--- config.mk ---
export PLATFORM = asap7
export DESIGN_NAME = tick_generator
export DESIGN_NICKNAME = d
export VERILOG_FILES = /design/src/rtl/tick_generator.sv
export SDC_FILE = /design/constraint.sdc
export NUM_CORES = 1
export LEC_CHECK = 0
export BUFFER_PORTS_ARGS = -buffer_cell BUFx4_ASAP7_75t_R
export CAP_MARGIN = 10
export CELL_PAD_IN_SITES_DETAIL_PLACEMENT = 1
export CELL_PAD_IN_SITES_GLOBAL_PLACEMENT = 1
export CORE_ASPECT_RATIO = 1.5
export CORE_MARGIN = 0.75
export CORE_UTILIZATION = 55
export CORNER = TC
export CTS_CLUSTER_DIAMETER = 20
export DETAILED_ROUTE_END_ITERATION = 10
export HOLD_SLACK_MARGIN = 6.0
export PLACE_DENSITY = 0.89
export SYNTH_ARGS = -nofsm -noshare
export SYNTH_HDL_FRONTEND = slang
export SYNTH_SLANG_ARGS = --single-unit
export TNS_END_PERCENT = 30
--- constraint.sdc ---
# times in ps, capacitances in fF
create_clock -name clk -period 648 [get_ports clk]
set_input_delay 32.4 -clock clk [delete_from_list [all_inputs] [get_ports clk]]
set_output_delay 32.4 -clock clk [all_outputs]
set_load 0.5 [all_outputs]
--- src/rtl/tick_generator.sv ---
// Purpose : multi-channel programmable tick generator; each channel emits a
//           one-cycle pulse every max(div,1) cycles (periodic) or once (one-shot).
// Latency : first tick one edge after a channel is enabled; tick/active registered.
// Backpressure: none; cfg writes and sync are accepted on every rising edge.
//
// Ports:
//   clk          - core clock, all state changes on its rising edge
//   clr          - asynchronous active-low reset
//   cfg_we       - configuration write strobe (ignored when cfg_chan is out of range)
//   cfg_chan     - channel index for the write
//   cfg_div      - new divisor (0 behaves as 1)
//   cfg_oneshot  - 1 = one-shot, 0 = periodic
//   cfg_en       - new enable value for the addressed channel
//   sync         - restart every enabled channel so they tick together next edge
//   tick         - per-channel registered one-cycle pulse
//   active       - per-channel registered enable
module tick_generator #(
    parameter int CHANNELS    = 4,
    parameter int WIDTH       = 16,
    parameter int DEFAULT_DIV = 1,
    localparam int CW         = (CHANNELS > 1) ? $clog2(CHANNELS) : 1
) (
    input  logic                clk,
    input  logic                clr,
    input  logic                cfg_we,
    input  logic [CW-1:0]       cfg_chan,
    input  logic [WIDTH-1:0]    cfg_div,
    input  logic                cfg_oneshot,
    input  logic                cfg_en,
    input  logic                sync,
    output logic [CHANNELS-1:0] tick,
    output logic [CHANNELS-1:0] active
);

    localparam logic [WIDTH-1:0] DEF_DIV = WIDTH'(DEFAULT_DIV);
    localparam logic [CW:0]      CH_LIM  = (CW + 1)'(CHANNELS);

    logic [WIDTH-1:0]    shadow_q [CHANNELS];
    logic [WIDTH-1:0]    shadow_d [CHANNELS];
    logic [WIDTH-1:0]    div_q    [CHANNELS];
    logic [WIDTH-1:0]    div_d    [CHANNELS];
    logic [WIDTH-1:0]    cnt_q    [CHANNELS];
    logic [WIDTH-1:0]    cnt_d    [CHANNELS];
    logic [CHANNELS-1:0] en_q,   en_d;
    logic [CHANNELS-1:0] mode_q, mode_d;   // 1 = one-shot
    logic [CHANNELS-1:0] tick_q, tick_d;
    logic [CHANNELS-1:0] cfg_hit;
    logic                cfg_ok;

    // Reload value for the down-counter: max(d,1)-1, so div 0 and 1 both tick every cycle.
    function automatic logic [WIDTH-1:0] reload_val(input logic [WIDTH-1:0] d);
        return (d == '0) ? '0 : d - WIDTH'(1);
    endfunction

    // Out-of-range channel indices (possible when CHANNELS is not a power of 2) are dropped.
    assign cfg_ok = ({1'b0, cfg_chan} < CH_LIM);

    always_comb begin
        cfg_hit = '0;
        for (int i = 0; i < CHANNELS; i++) begin
            cfg_hit[i] = cfg_we && cfg_ok && (cfg_chan == CW'(i));
        end
    end

    always_comb begin
        en_d   = en_q;
        mode_d = mode_q;
        tick_d = '0;
        for (int i = 0; i < CHANNELS; i++) begin
            shadow_d[i] = shadow_q[i];
            div_d[i]    = div_q[i];
            cnt_d[i]    = cnt_q[i];

            // The write is applied first; sync and counting see its result.
            if (cfg_hit[i]) begin
                shadow_d[i] = cfg_div;
                mode_d[i]   = cfg_oneshot;
                en_d[i]     = cfg_en;
                // An idle channel has no period in flight, so the divisor is live at once.
                if (!en_q[i]) begin
                    div_d[i] = cfg_div;
                end
            end

            if (sync) begin
                // Counter parked at 0 so every enabled channel ticks on the next edge.
                cnt_d[i] = '0;
                if (en_d[i]) begin
                    div_d[i] = shadow_d[i];
                end
            end else if (en_q[i] && en_d[i]) begin
                // Counting uses the registered enable, so a freshly enabled channel
                // ticks one edge after the write; a write with cfg_en=0 stops it at once.
                if (cnt_q[i] == '0) begin
                    tick_d[i] = 1'b1;
                    cnt_d[i]  = reload_val(shadow_q[i]);
                    div_d[i]  = shadow_q[i];
                    // A same-edge write owns the enable, so it can re-arm a one-shot.
                    if (mode_q[i] && !cfg_hit[i]) begin
                        en_d[i] = 1'b0;
                    end
                end else begin
                    cnt_d[i] = cnt_q[i] - WIDTH'(1);
                end
            end else begin
                cnt_d[i] = '0;
            end
        end
    end

    always_ff @(posedge clk or negedge clr) begin
        if (!clr) begin
            en_q   <= '0;
            mode_q <= '0;
            tick_q <= '0;
            for (int i = 0; i < CHANNELS; i++) begin
                shadow_q[i] <= DEF_DIV;
                div_q[i]    <= DEF_DIV;
                cnt_q[i]    <= '0;
            end
        end else begin
            en_q   <= en_d;
            mode_q <= mode_d;
            tick_q <= tick_d;
            for (int i = 0; i < CHANNELS; i++) begin
                shadow_q[i] <= shadow_d[i];
                div_q[i]    <= div_d[i];
                cnt_q[i]    <= cnt_d[i];
            end
        end
    end

    assign tick   = tick_q;
    assign active = en_q;

endmodule

==> metrics.yaml, run 1 <==
final_layout:
  antenna_cells: 0
  syn_to_final_growth_pct: 16.83
  design_area_um2: 137.0
  final_nets: 1001
  layout_common_cells: "DFFASRHQNx1, TIEHIx1, AO21x1, NOR2x1, XNOR2x2"
  drive_gt1_share_pct: 29.70
flow_run:
  max_cap_violations: 0
drt:
  drc_errors: 0
  drt_pre_antenna_iters: 3
  vias: 8003
  ant_nets: 0
  drt-initial-drc-count: 133
  drt-vias-per-instance: 7.133
  wl_mm: 2.412
  routedWlPerCell_um: 2.150
placement:
  dpl.hpwl_mm: 1.629
  place_area_um2: 128.6
  gp_congestion: 0.5336
  dp_slack_ps: 256.1
  io_buffers: 31
worst_hold_path:
  hold_path.class: "input pin to register"
  whs_path_depth: 4
  min_from: "sync"
  min_to: "active[1]"
synthesis:
  synthCells: 769
  synth_top_cell_by_area: "DFFASRHQNx1"
  synth_area_leaders: "DFFASRHQNx1, XNOR2x2, AO21x1"
  synth.distinct_cells: 33
  yosysSeqAreaShare_pct: 45.25
  synth_top_area_share_pct: 45.25
  syn_area_um2: 117.3
  synthArstFlopShare_pct: 100.0
  synth_top_flop_cell: "DFFASRHQNx1"
  ys_seq_elements: 140
  avgSynthCellArea_um2: 0.1525
  yosysWarnings: 1
power:
  ir_worst_vdd_uv: 4043
  power_frac_clock_pct: 13.7
  p_seq_share_pct: 21.4
  intPower_mw: 1.068
  p_sw_uw: 736.0
  swShare_pct: 40.79
  cellLeakagePower_nw: 89.83
  power_density_mw_per_mm2: 13170
  comb_power_share_pct: 64.9
clocking:
  cts_setup_buffers: 0
  cts_buffers: 17
  clkTransAtPathRegs_ps: 16
  htree_levels: 4
  hold_buffers: 44
  clock_path_buffers: 2
  worstSkewPairLatency_ps: 85
  cts-root-buf: "BUFx4"
  cts_tree: "built"
  cts.sinks: 140
worst_setup_path:
  crit_chain: "AND5x2 -> AND4x2 -> NAND2x1 -> OA211x2 -> AO21x1"
  path_buf_inv: 0
  reg2reg_to: "active[3]"
  crit_path_end_kind: "register"
  crit_type: "register to register"
  critPathMaxFanout: 15
  slowest_stage: "DFFASRHQNx1"
  startpoint_type: "register"
  critical_path_required_ps: 724
  critPathMaxStageDelay_ps: 76
  timing.rr.start: "cnt_q[0]"
  rr_worst_depth: 5
  cp_top_family: "simple AND/OR/NAND/NOR gates"
  arrival_ps: 400
  rrSetupSlack_ps: 324
sta:
  period_needed_ps: 323.6
  slew_headroom_pct: 47.70
  slew_viol_final: 0
  fin_crit_sh_pct: 49.93
  fin_setup_tns_ps: 0
  fmax_mhz: 3091
  rsz0062_at_grt: "no"
  setup_viol: 0
  worst_slew_pin_slew_ps: 167.3
  fin_skew_ps: 6.012
  hold_viol: 0
  timing.final.ws_setup_ps: 324.4
die:
  coreArea_um2: 211.7
  die_y_um: 19.39
  initial_utilization_pct: 55.40
  die-area_um2: 260.2
  core.rowCount: 66
  die_x_um: 13.42
  ios: 32
status:
  status: "finished clean"
grt:
  grt.total_usage_pct: 11.66
  grt_max_degree: 77
  grt_pass1_wl_mm: 3.867
  first_global_vias: 7725
  grt-ovfl-total: 0
## per-stage QoR
| stage | cells | total power [mW] | util (%) | hold slack [ps] |
|---|---|---|---|---|
| global placement | 1046 | 1.534 | 60.76 | 62.00 |
| global route | 1122 | 1.876 | 64.72 | 10.25 |
| finish | 1122 | 1.804 | 64.72 | 9.906 |
| detailed placement | 1046 | 1.546 | 60.76 | 60.64 |
| floorplan | 908 | 1.440 | - | 5.732 |
| CTS | 1122 | 1.802 | 64.72 | 8.087 |
## power by group through the flow
stage / Combinational, mW / Sequential (mW) / Clock (mW)
6_report: 1.17 / 0.386 / 0.248
5_1_grt: 1.23 / 0.392 / 0.257
4_1_cts: 1.17 / 0.385 / 0.248
3_5_place_dp: 1.16 / 0.390 / 0
3_3_place_gp: 1.15 / 0.388 / 0
2_1_floorplan: 1.06 / 0.376 / 0
## worst register-to-register path: cells and delay by family (launching register included)
kind             cells  stage delay (ps)
AND/OR/NAND/NOR      3              167
flip-flops           1               76
AO/OA/AOI/OAI        2               73
## cells by family (layout without fill, tap and decap cells)
family,count (synthesis),after routing,synth area share [%]
DFF,140,140,45.25
buffers and inverters,61,143,3.120
and+or+nand+nor,284,284,22.84
AOI/OAI and AO/OA,212,212,19.03
xor gates and xnor gates,71,71,9.722
other,1,140,0.03729
## worst max-delay path by stage
stage           startpoint        end  slack, ps  cells past startpoint
2_1_floorplan     cnt_q[0]  cnt_q[14]        353                      6
3_3_place_gp   cfg_chan[0]  cnt_q[25]        260                      7
3_5_place_dp   cfg_chan[0]  cnt_q[25]        256                      7
4_1_cts           cnt_q[0]  active[3]        329                      5
5_1_grt           cnt_q[0]  active[3]        320                      5
6_report          cnt_q[0]  active[3]        324                      5
## state kept, by name, indices dropped and copies added (netlist names)
signal / flops
cnt_q: 64
mode_q: 4
shadow_q: 64
active: 4
tick: 4
## cells in the mapped netlist (2+ instances only)
cell	number
DFFASRHQNx1	140
AO21x1	86
NOR2x1	79
XNOR2x2	67
AND3x1	66
AND2x2	48
OA21x2	44
AND4x1	41
INVx1	31
AOI21x1	26
BUFx2	26
NAND2x1	20
AO32x1	18
AO22x1	14
AND5x1	10
OA211x2	9
AOI211x1	6
OAI21x1	5
OR3x1	5
NAND3x1	4
OR2x2	4
AND5x2	3
BUFx3	3
XOR2x2	3
AND4x2	2
AO221x1	2
## per-layer routing
layer	track usage (%)	routed length [um]	up-vias
M1	-	-	3015
M7	0	0	-
M5	2.119	37	0
M3	27.02	1394	369
M2	24.32	774	4583
M6	0	0	0
M4	2.887	205	36
## layout make-up
| cell class | instances | area (um^2) |
|---|---|---|
| Tie cell | 140 | 6.124 |
| Clock inverter | 10 | 0.9914 |
| Inverter | 31 | 1.356 |
| Sequential cell | 140 | 53.07 |
| Tap cell | 132 | 3.849 |
| Fill cell | 1493 | 74.68 |
| Timing Repair Buffer | 80 | 7.028 |
| Clock buffer | 22 | 4.097 |
| Multi-Input combinational cell | 567 | 60.51 |
(Power assumes the default switching activity.)
==> run 2: changes to the inputs <==
Settings changed: CORE_UTILIZATION 55 to 52, PLACE_DENSITY 0.89 to 0.85.
Clock period 648 ps to 320 ps, I/O delays scaled along.
==> run 2 against run 1 <==
  * Flip-flop and latch count unchanged
  * Core utilization decreased by 0.27 points
  * Design area increased by 3.9%
  * Fmax increased by 3.0%
  * Non-clock buffer count increased by 65
  * Total power increased by 110%
  * Setup slack got worse by 320 ps
  * Largest cell class unchanged
  * Global-route usage increased by 0.68 points
  * Sequential power increased by 100%
==> metrics.yaml, run 2 (synthesis results as in run 1) <==
status:
  status: "finished clean"
worst_setup_path:
  crit_chain: "AND5x2 -> AND4x2 -> NAND2x1 -> OA211x2 -> AO21x1"
  crit_path_end_kind: "register"
  cp_top_family: "simple AND/OR/NAND/NOR gates"
  critPathMaxStageDelay_ps: 71
  critical_path_required_ps: 397
  path_buf_inv: 0
  arrival_ps: 392
  critPathMaxFanout: 15
  startpoint: "cnt_q[2]"
  startpoint_type: "register"
  timing.rr.start: "cnt_q[2]"
  slowest_stage: "DFFASRHQNx1"
  crit_type: "register to register"
drt:
  drc_errors: 0
  drt-vias-per-instance: 7.442
  wl_m2_um: 901
  ant_nets: 0
  wl_mm: 3.015
  routedWlPerCell_um: 2.538
  drt_pre_antenna_iters: 4
  drt-initial-drc-count: 209
  vias: 8841
  wl_m3_mm: 1.689
  wl_m4_um: 340
final_layout:
  n_fill_cell: 1574
  final_nets: 1066
  design_area_um2: 142.3
  layout_common_cells: "DFFASRHQNx1, TIEHIx1, AO21x1, NOR2x1, BUFx2"
  final_cells: 1188
  syn_to_final_growth_pct: 21.33
  antenna_cells: 0
  drive_gt1_share_pct: 33.97
  largestRegisters: "cnt_q (64), shadow_q (64)"
clocking:
  clock_path_buffers: 2
  cts_tree: "built"
  cts_setup_buffers: 0
  htree_levels: 4
  hold_buffers: 74
  worstSkewPairLatency_ps: 86
  cts-root-buf: "BUFx4"
  cts_buffers: 17
  cts.sinks: 140
  clkTransAtPathRegs_ps: 16
die:
  die_y_um: 19.89
  coreArea_um2: 220.8
  die-area_um2: 273.8
  initial_utilization_pct: 53.12
  die_x_um: 13.76
  core.rowCount: 67
  ios: 32
sta:
  setup_viol: 0
  fin_setup_tns_ps: 0
  period_needed_ps: 314.2
  fin_crit_sh_pct: 98.20
  fin_skew_ps: 6.469
  slew_headroom_pct: 62.15
  worst_slew_pin_slew_ps: 121.1
  hold_viol: 0
  rsz0062_at_grt: "no"
  slew_viol_final: 0
  fmax_mhz: 3182
flow_run:
  max_cap_violations: 0
grt:
  first_global_vias: 8110
  grt.total_usage_pct: 12.34
  grt-ovfl-total: 0
  grt_max_degree: 57
  grt_pass1_wl_mm: 4.252
worst_hold_path:
  min_from: "cfg_div[15]"
  hold_path.class: "input pin to register"
placement:
  place_area_um2: 131.3
  gp_congestion: 0.5424
  io_buffers: 31
  dpl.hpwl_mm: 1.705
  place_inst: 1078
power:
  ir_worst_vdd_uv: 8410
  p_total_mw: 3.820
  cellLeakagePower_nw: 96.57
  power_density_mw_per_mm2: 26850
run 2: layout make-up:
type	instances	area (um^2)	share of cell area, %
multi-input cells	567	60.51	42.52
flip-flops and latches	140	53.07	37.30
repair buffers	145	12.20	8.576
tie cells	140	6.124	4.303
clock buffers	23	4.447	3.125
well taps	134	3.907	2.746
inverters	31	1.356	0.9529
clock inverters	8	0.6853	0.4816
run 2: layer usage:
metal	global-route usage (%)	part of all wire [%]
M7	0	0
M6	0	0
M5	2.583	2.8
M4	2.407	11
M3	29.21	56
M2	25.33	30
run 2: path summary, 6_finish.rpt:
check	slack [ps]	cells past startpoint	end
min	9	4	shadow_q[47]
max in group asynchronous	221	6	shadow_q[32]
max reg2reg	6	5	active[3]
max	6	5	active[3]
min reg2reg	72	2	cnt_q[47]
min in group asynchronous	26	6	cnt_q[61]
run 2: where the power goes:
group	leakage, nW	switching (mW)	total, mW	internal [mW]
registers	22.2	0.163	0.773	0.611
clock network	7.32	0.214	0.509	0.295
logic	67.1	1.19	2.54	1.35
run 2: worst min-delay path, cell delays in order:
cell and delay, ps:
BUFx2 15, BUFx4 24, BUFx2 26, AO21x1 25
run 2: metrics by stage:
| stage | hold slack (ps) | setup WS, ps | utilization (%) |
|---|---|---|---|
| floorplan | -10.67 | 24.96 | - |
| detailed placement | 45.08 | 18.55 | 59.48 |
| global route | 5.755 | 1.918 | 64.46 |
| global placement | 45.38 | 20.42 | 59.48 |
| finish | 8.598 | 5.761 | 64.46 |
| CTS | 6.334 | 14.61 | 64.29 |
==> run 3: changes to the inputs <==
Settings changed: GPL_TIMING_DRIVEN set to 0, PLACE_DENSITY 0.85 to 0.84, SLEW_MARGIN set to 20.
==> run 3 against run 2 <==
  * Combinational power is 2% lower
  * Via count is 5.6% lower
  * Global-route usage is 0.068 points higher
  * Register-to-register slack hardly changed
  * Clock skew is 0.18 ps higher
  * Design area is 0.36% lower
  * Clock-buffer cell count is 6 higher
  * Die area stayed put
  * Wire length is 10% lower
  * Worst hold slack worse by 2.4 ps
  * Critical path depth is 1 higher
  * Clock power is 3% higher
==> metrics.yaml, run 3 (synthesis results as in run 1) <==
status:
  status: "finished clean"
sta:
  hold_viol: 0
  fin_crit_sh_pct: 98.47
  slew_viol_final: 0
  period_needed_ps: 315.1
  slew_headroom_pct: 49.64
  worst_slew_pin_slew_ps: 161.1
  timing.hold.ws_ps: 6.158
  fin_skew_ps: 6.645
  fmax_mhz: 3174
  rsz0062_at_grt: "yes"
  setup_viol: 0
final_layout:
  design_area_um2: 141.8
  drive_gt1_share_pct: 33.37
  syn_to_final_growth_pct: 20.90
  final_nets: 1054
  antenna_cells: 0
  n_fill_cell: 1607
  largestRegisters: "cnt_q (64), shadow_q (64)"
  layout_common_cells: "DFFASRHQNx1, TIEHIx1, BUFx2, AO21x1, NOR2x1"
worst_setup_path:
  crit_type: "register to register"
  startpoint_type: "register"
  crit_path_end_kind: "register"
  critPathMaxFanout: 10
  arrival_ps: 379
  critical_path_required_ps: 384
die:
  coreArea_um2: 220.8
  core.rowCount: 67
  die_y_um: 19.89
  die_x_um: 13.76
  ios: 32
  die-area_um2: 273.8
  initial_utilization_pct: 53.12
drt:
  vias: 8346
  drc_errors: 0
  ant_nets: 0
  drt-vias-per-instance: 7.091
  wl_m3_mm: 1.506
  drt-initial-drc-count: 145
  wl_m4_um: 239
  routedWlPerCell_um: 2.294
  wl_mm: 2.700
  wl_m2_um: 869
  drt_pre_antenna_iters: 4
flow_run:
  max_cap_violations: 0
worst_hold_path:
  hold_path.class: "input pin to register"
clocking:
  cts_tree: "built"
  htree_levels: 4
  clock_path_buffers: 2
  cts_setup_buffers: 0
  cts.sinks: 140
  cts-root-buf: "BUFx4"
  clkTransAtPathRegs_ps: 17
  worstSkewPairLatency_ps: 87
  cts_buffers: 17
grt:
  grt.total_usage_pct: 12.41
  grt_pass1_wl_mm: 4.199
  grt_max_degree: 55
  first_global_vias: 7882
  grt-ovfl-total: 0
power:
  power_density_mw_per_mm2: 26830
  cellLeakagePower_nw: 95.60
  p_total_mw: 3.804
  ir_worst_vdd_uv: 7492
placement:
  dpl.hpwl_mm: 1.757
  gp_congestion: 0.5349
  io_buffers: 30
  place_area_um2: 131.2
==> run 3: through the flow <==
step                      TNS (ps)  worst slack (ps)  utilization [%]  std cells
after CTS                        0             3.394            64.12       1174
final                            0             4.895            64.23       1177
after floorplan                  0             24.96                -        908
after global placement           0             10.23            59.03       1072
after detailed placement         0             8.314            59.44       1074
after global routing       -0.5860           -0.3870            64.23       1177
==> run 3: routing by layer <==
metal	global-route usage (%)	vias up	part of all wire, %
M3	28.82	416	56
M5	3.646	0	3.1
M4	2.393	45	8.9
M2	25.24	4764	32
M6	0	0	0
M1	-	3121	-
M7	0	-	0
==> run 3: timing repair <==
item,4_1_cts,5_1_grt
gates resized for setup,0,1
endpoints found under the setup margin,0,6
endpoints found under the hold margin,219,3
hold buffers,68,3
==> run 3: worst paths after layout <==
kind | from | to | slack, ps | cells past startpoint
max in group asynchronous | clr | cnt_q[20] | 179 | 6
min in group asynchronous | clr | cnt_q[38] | 17 | 6
max reg2reg | cnt_q[16] | cnt_q[20] | 5 | 6
max | cnt_q[16] | cnt_q[20] | 5 | 6
min | cfg_div[10] | shadow_q[58] | 6 | 4
min reg2reg | mode_q[3] | mode_q[3] | 70 | 2
==> run 3: power by group <==
group	internal, mW	switching (mW)	total [mW]
Sequential	0.605	0.174	0.779
Clock	0.325	0.199	0.524
Combinational	1.35	1.15	2.50
==> run 3: final cells by class <==
type / count / area, um^2 / area share (%)
Clock buffer: 29 / 5.147 / 3.630
Tap cell: 134 / 3.907 / 2.756
Tie cell: 140 / 6.124 / 4.319
Clock inverter: 3 / 0.2333 / 0.1645
Multi-Input combinational cell: 567 / 60.52 / 42.68
Timing Repair Buffer: 103 / 9.127 / 6.437
Inverter: 31 / 1.356 / 0.9563
Sequential cell: 140 / 53.07 / 37.43
Buffer: 30 / 2.304 / 1.625
==> run 3: worst max-delay path, cell delays in order (launching register included) <==
cell         delay, ps
DFFASRHQNx1         76
AND5x1              55
AND2x2              42
NAND3x1             28
BUFx2               40
OA21x2              28
OA21x2              21
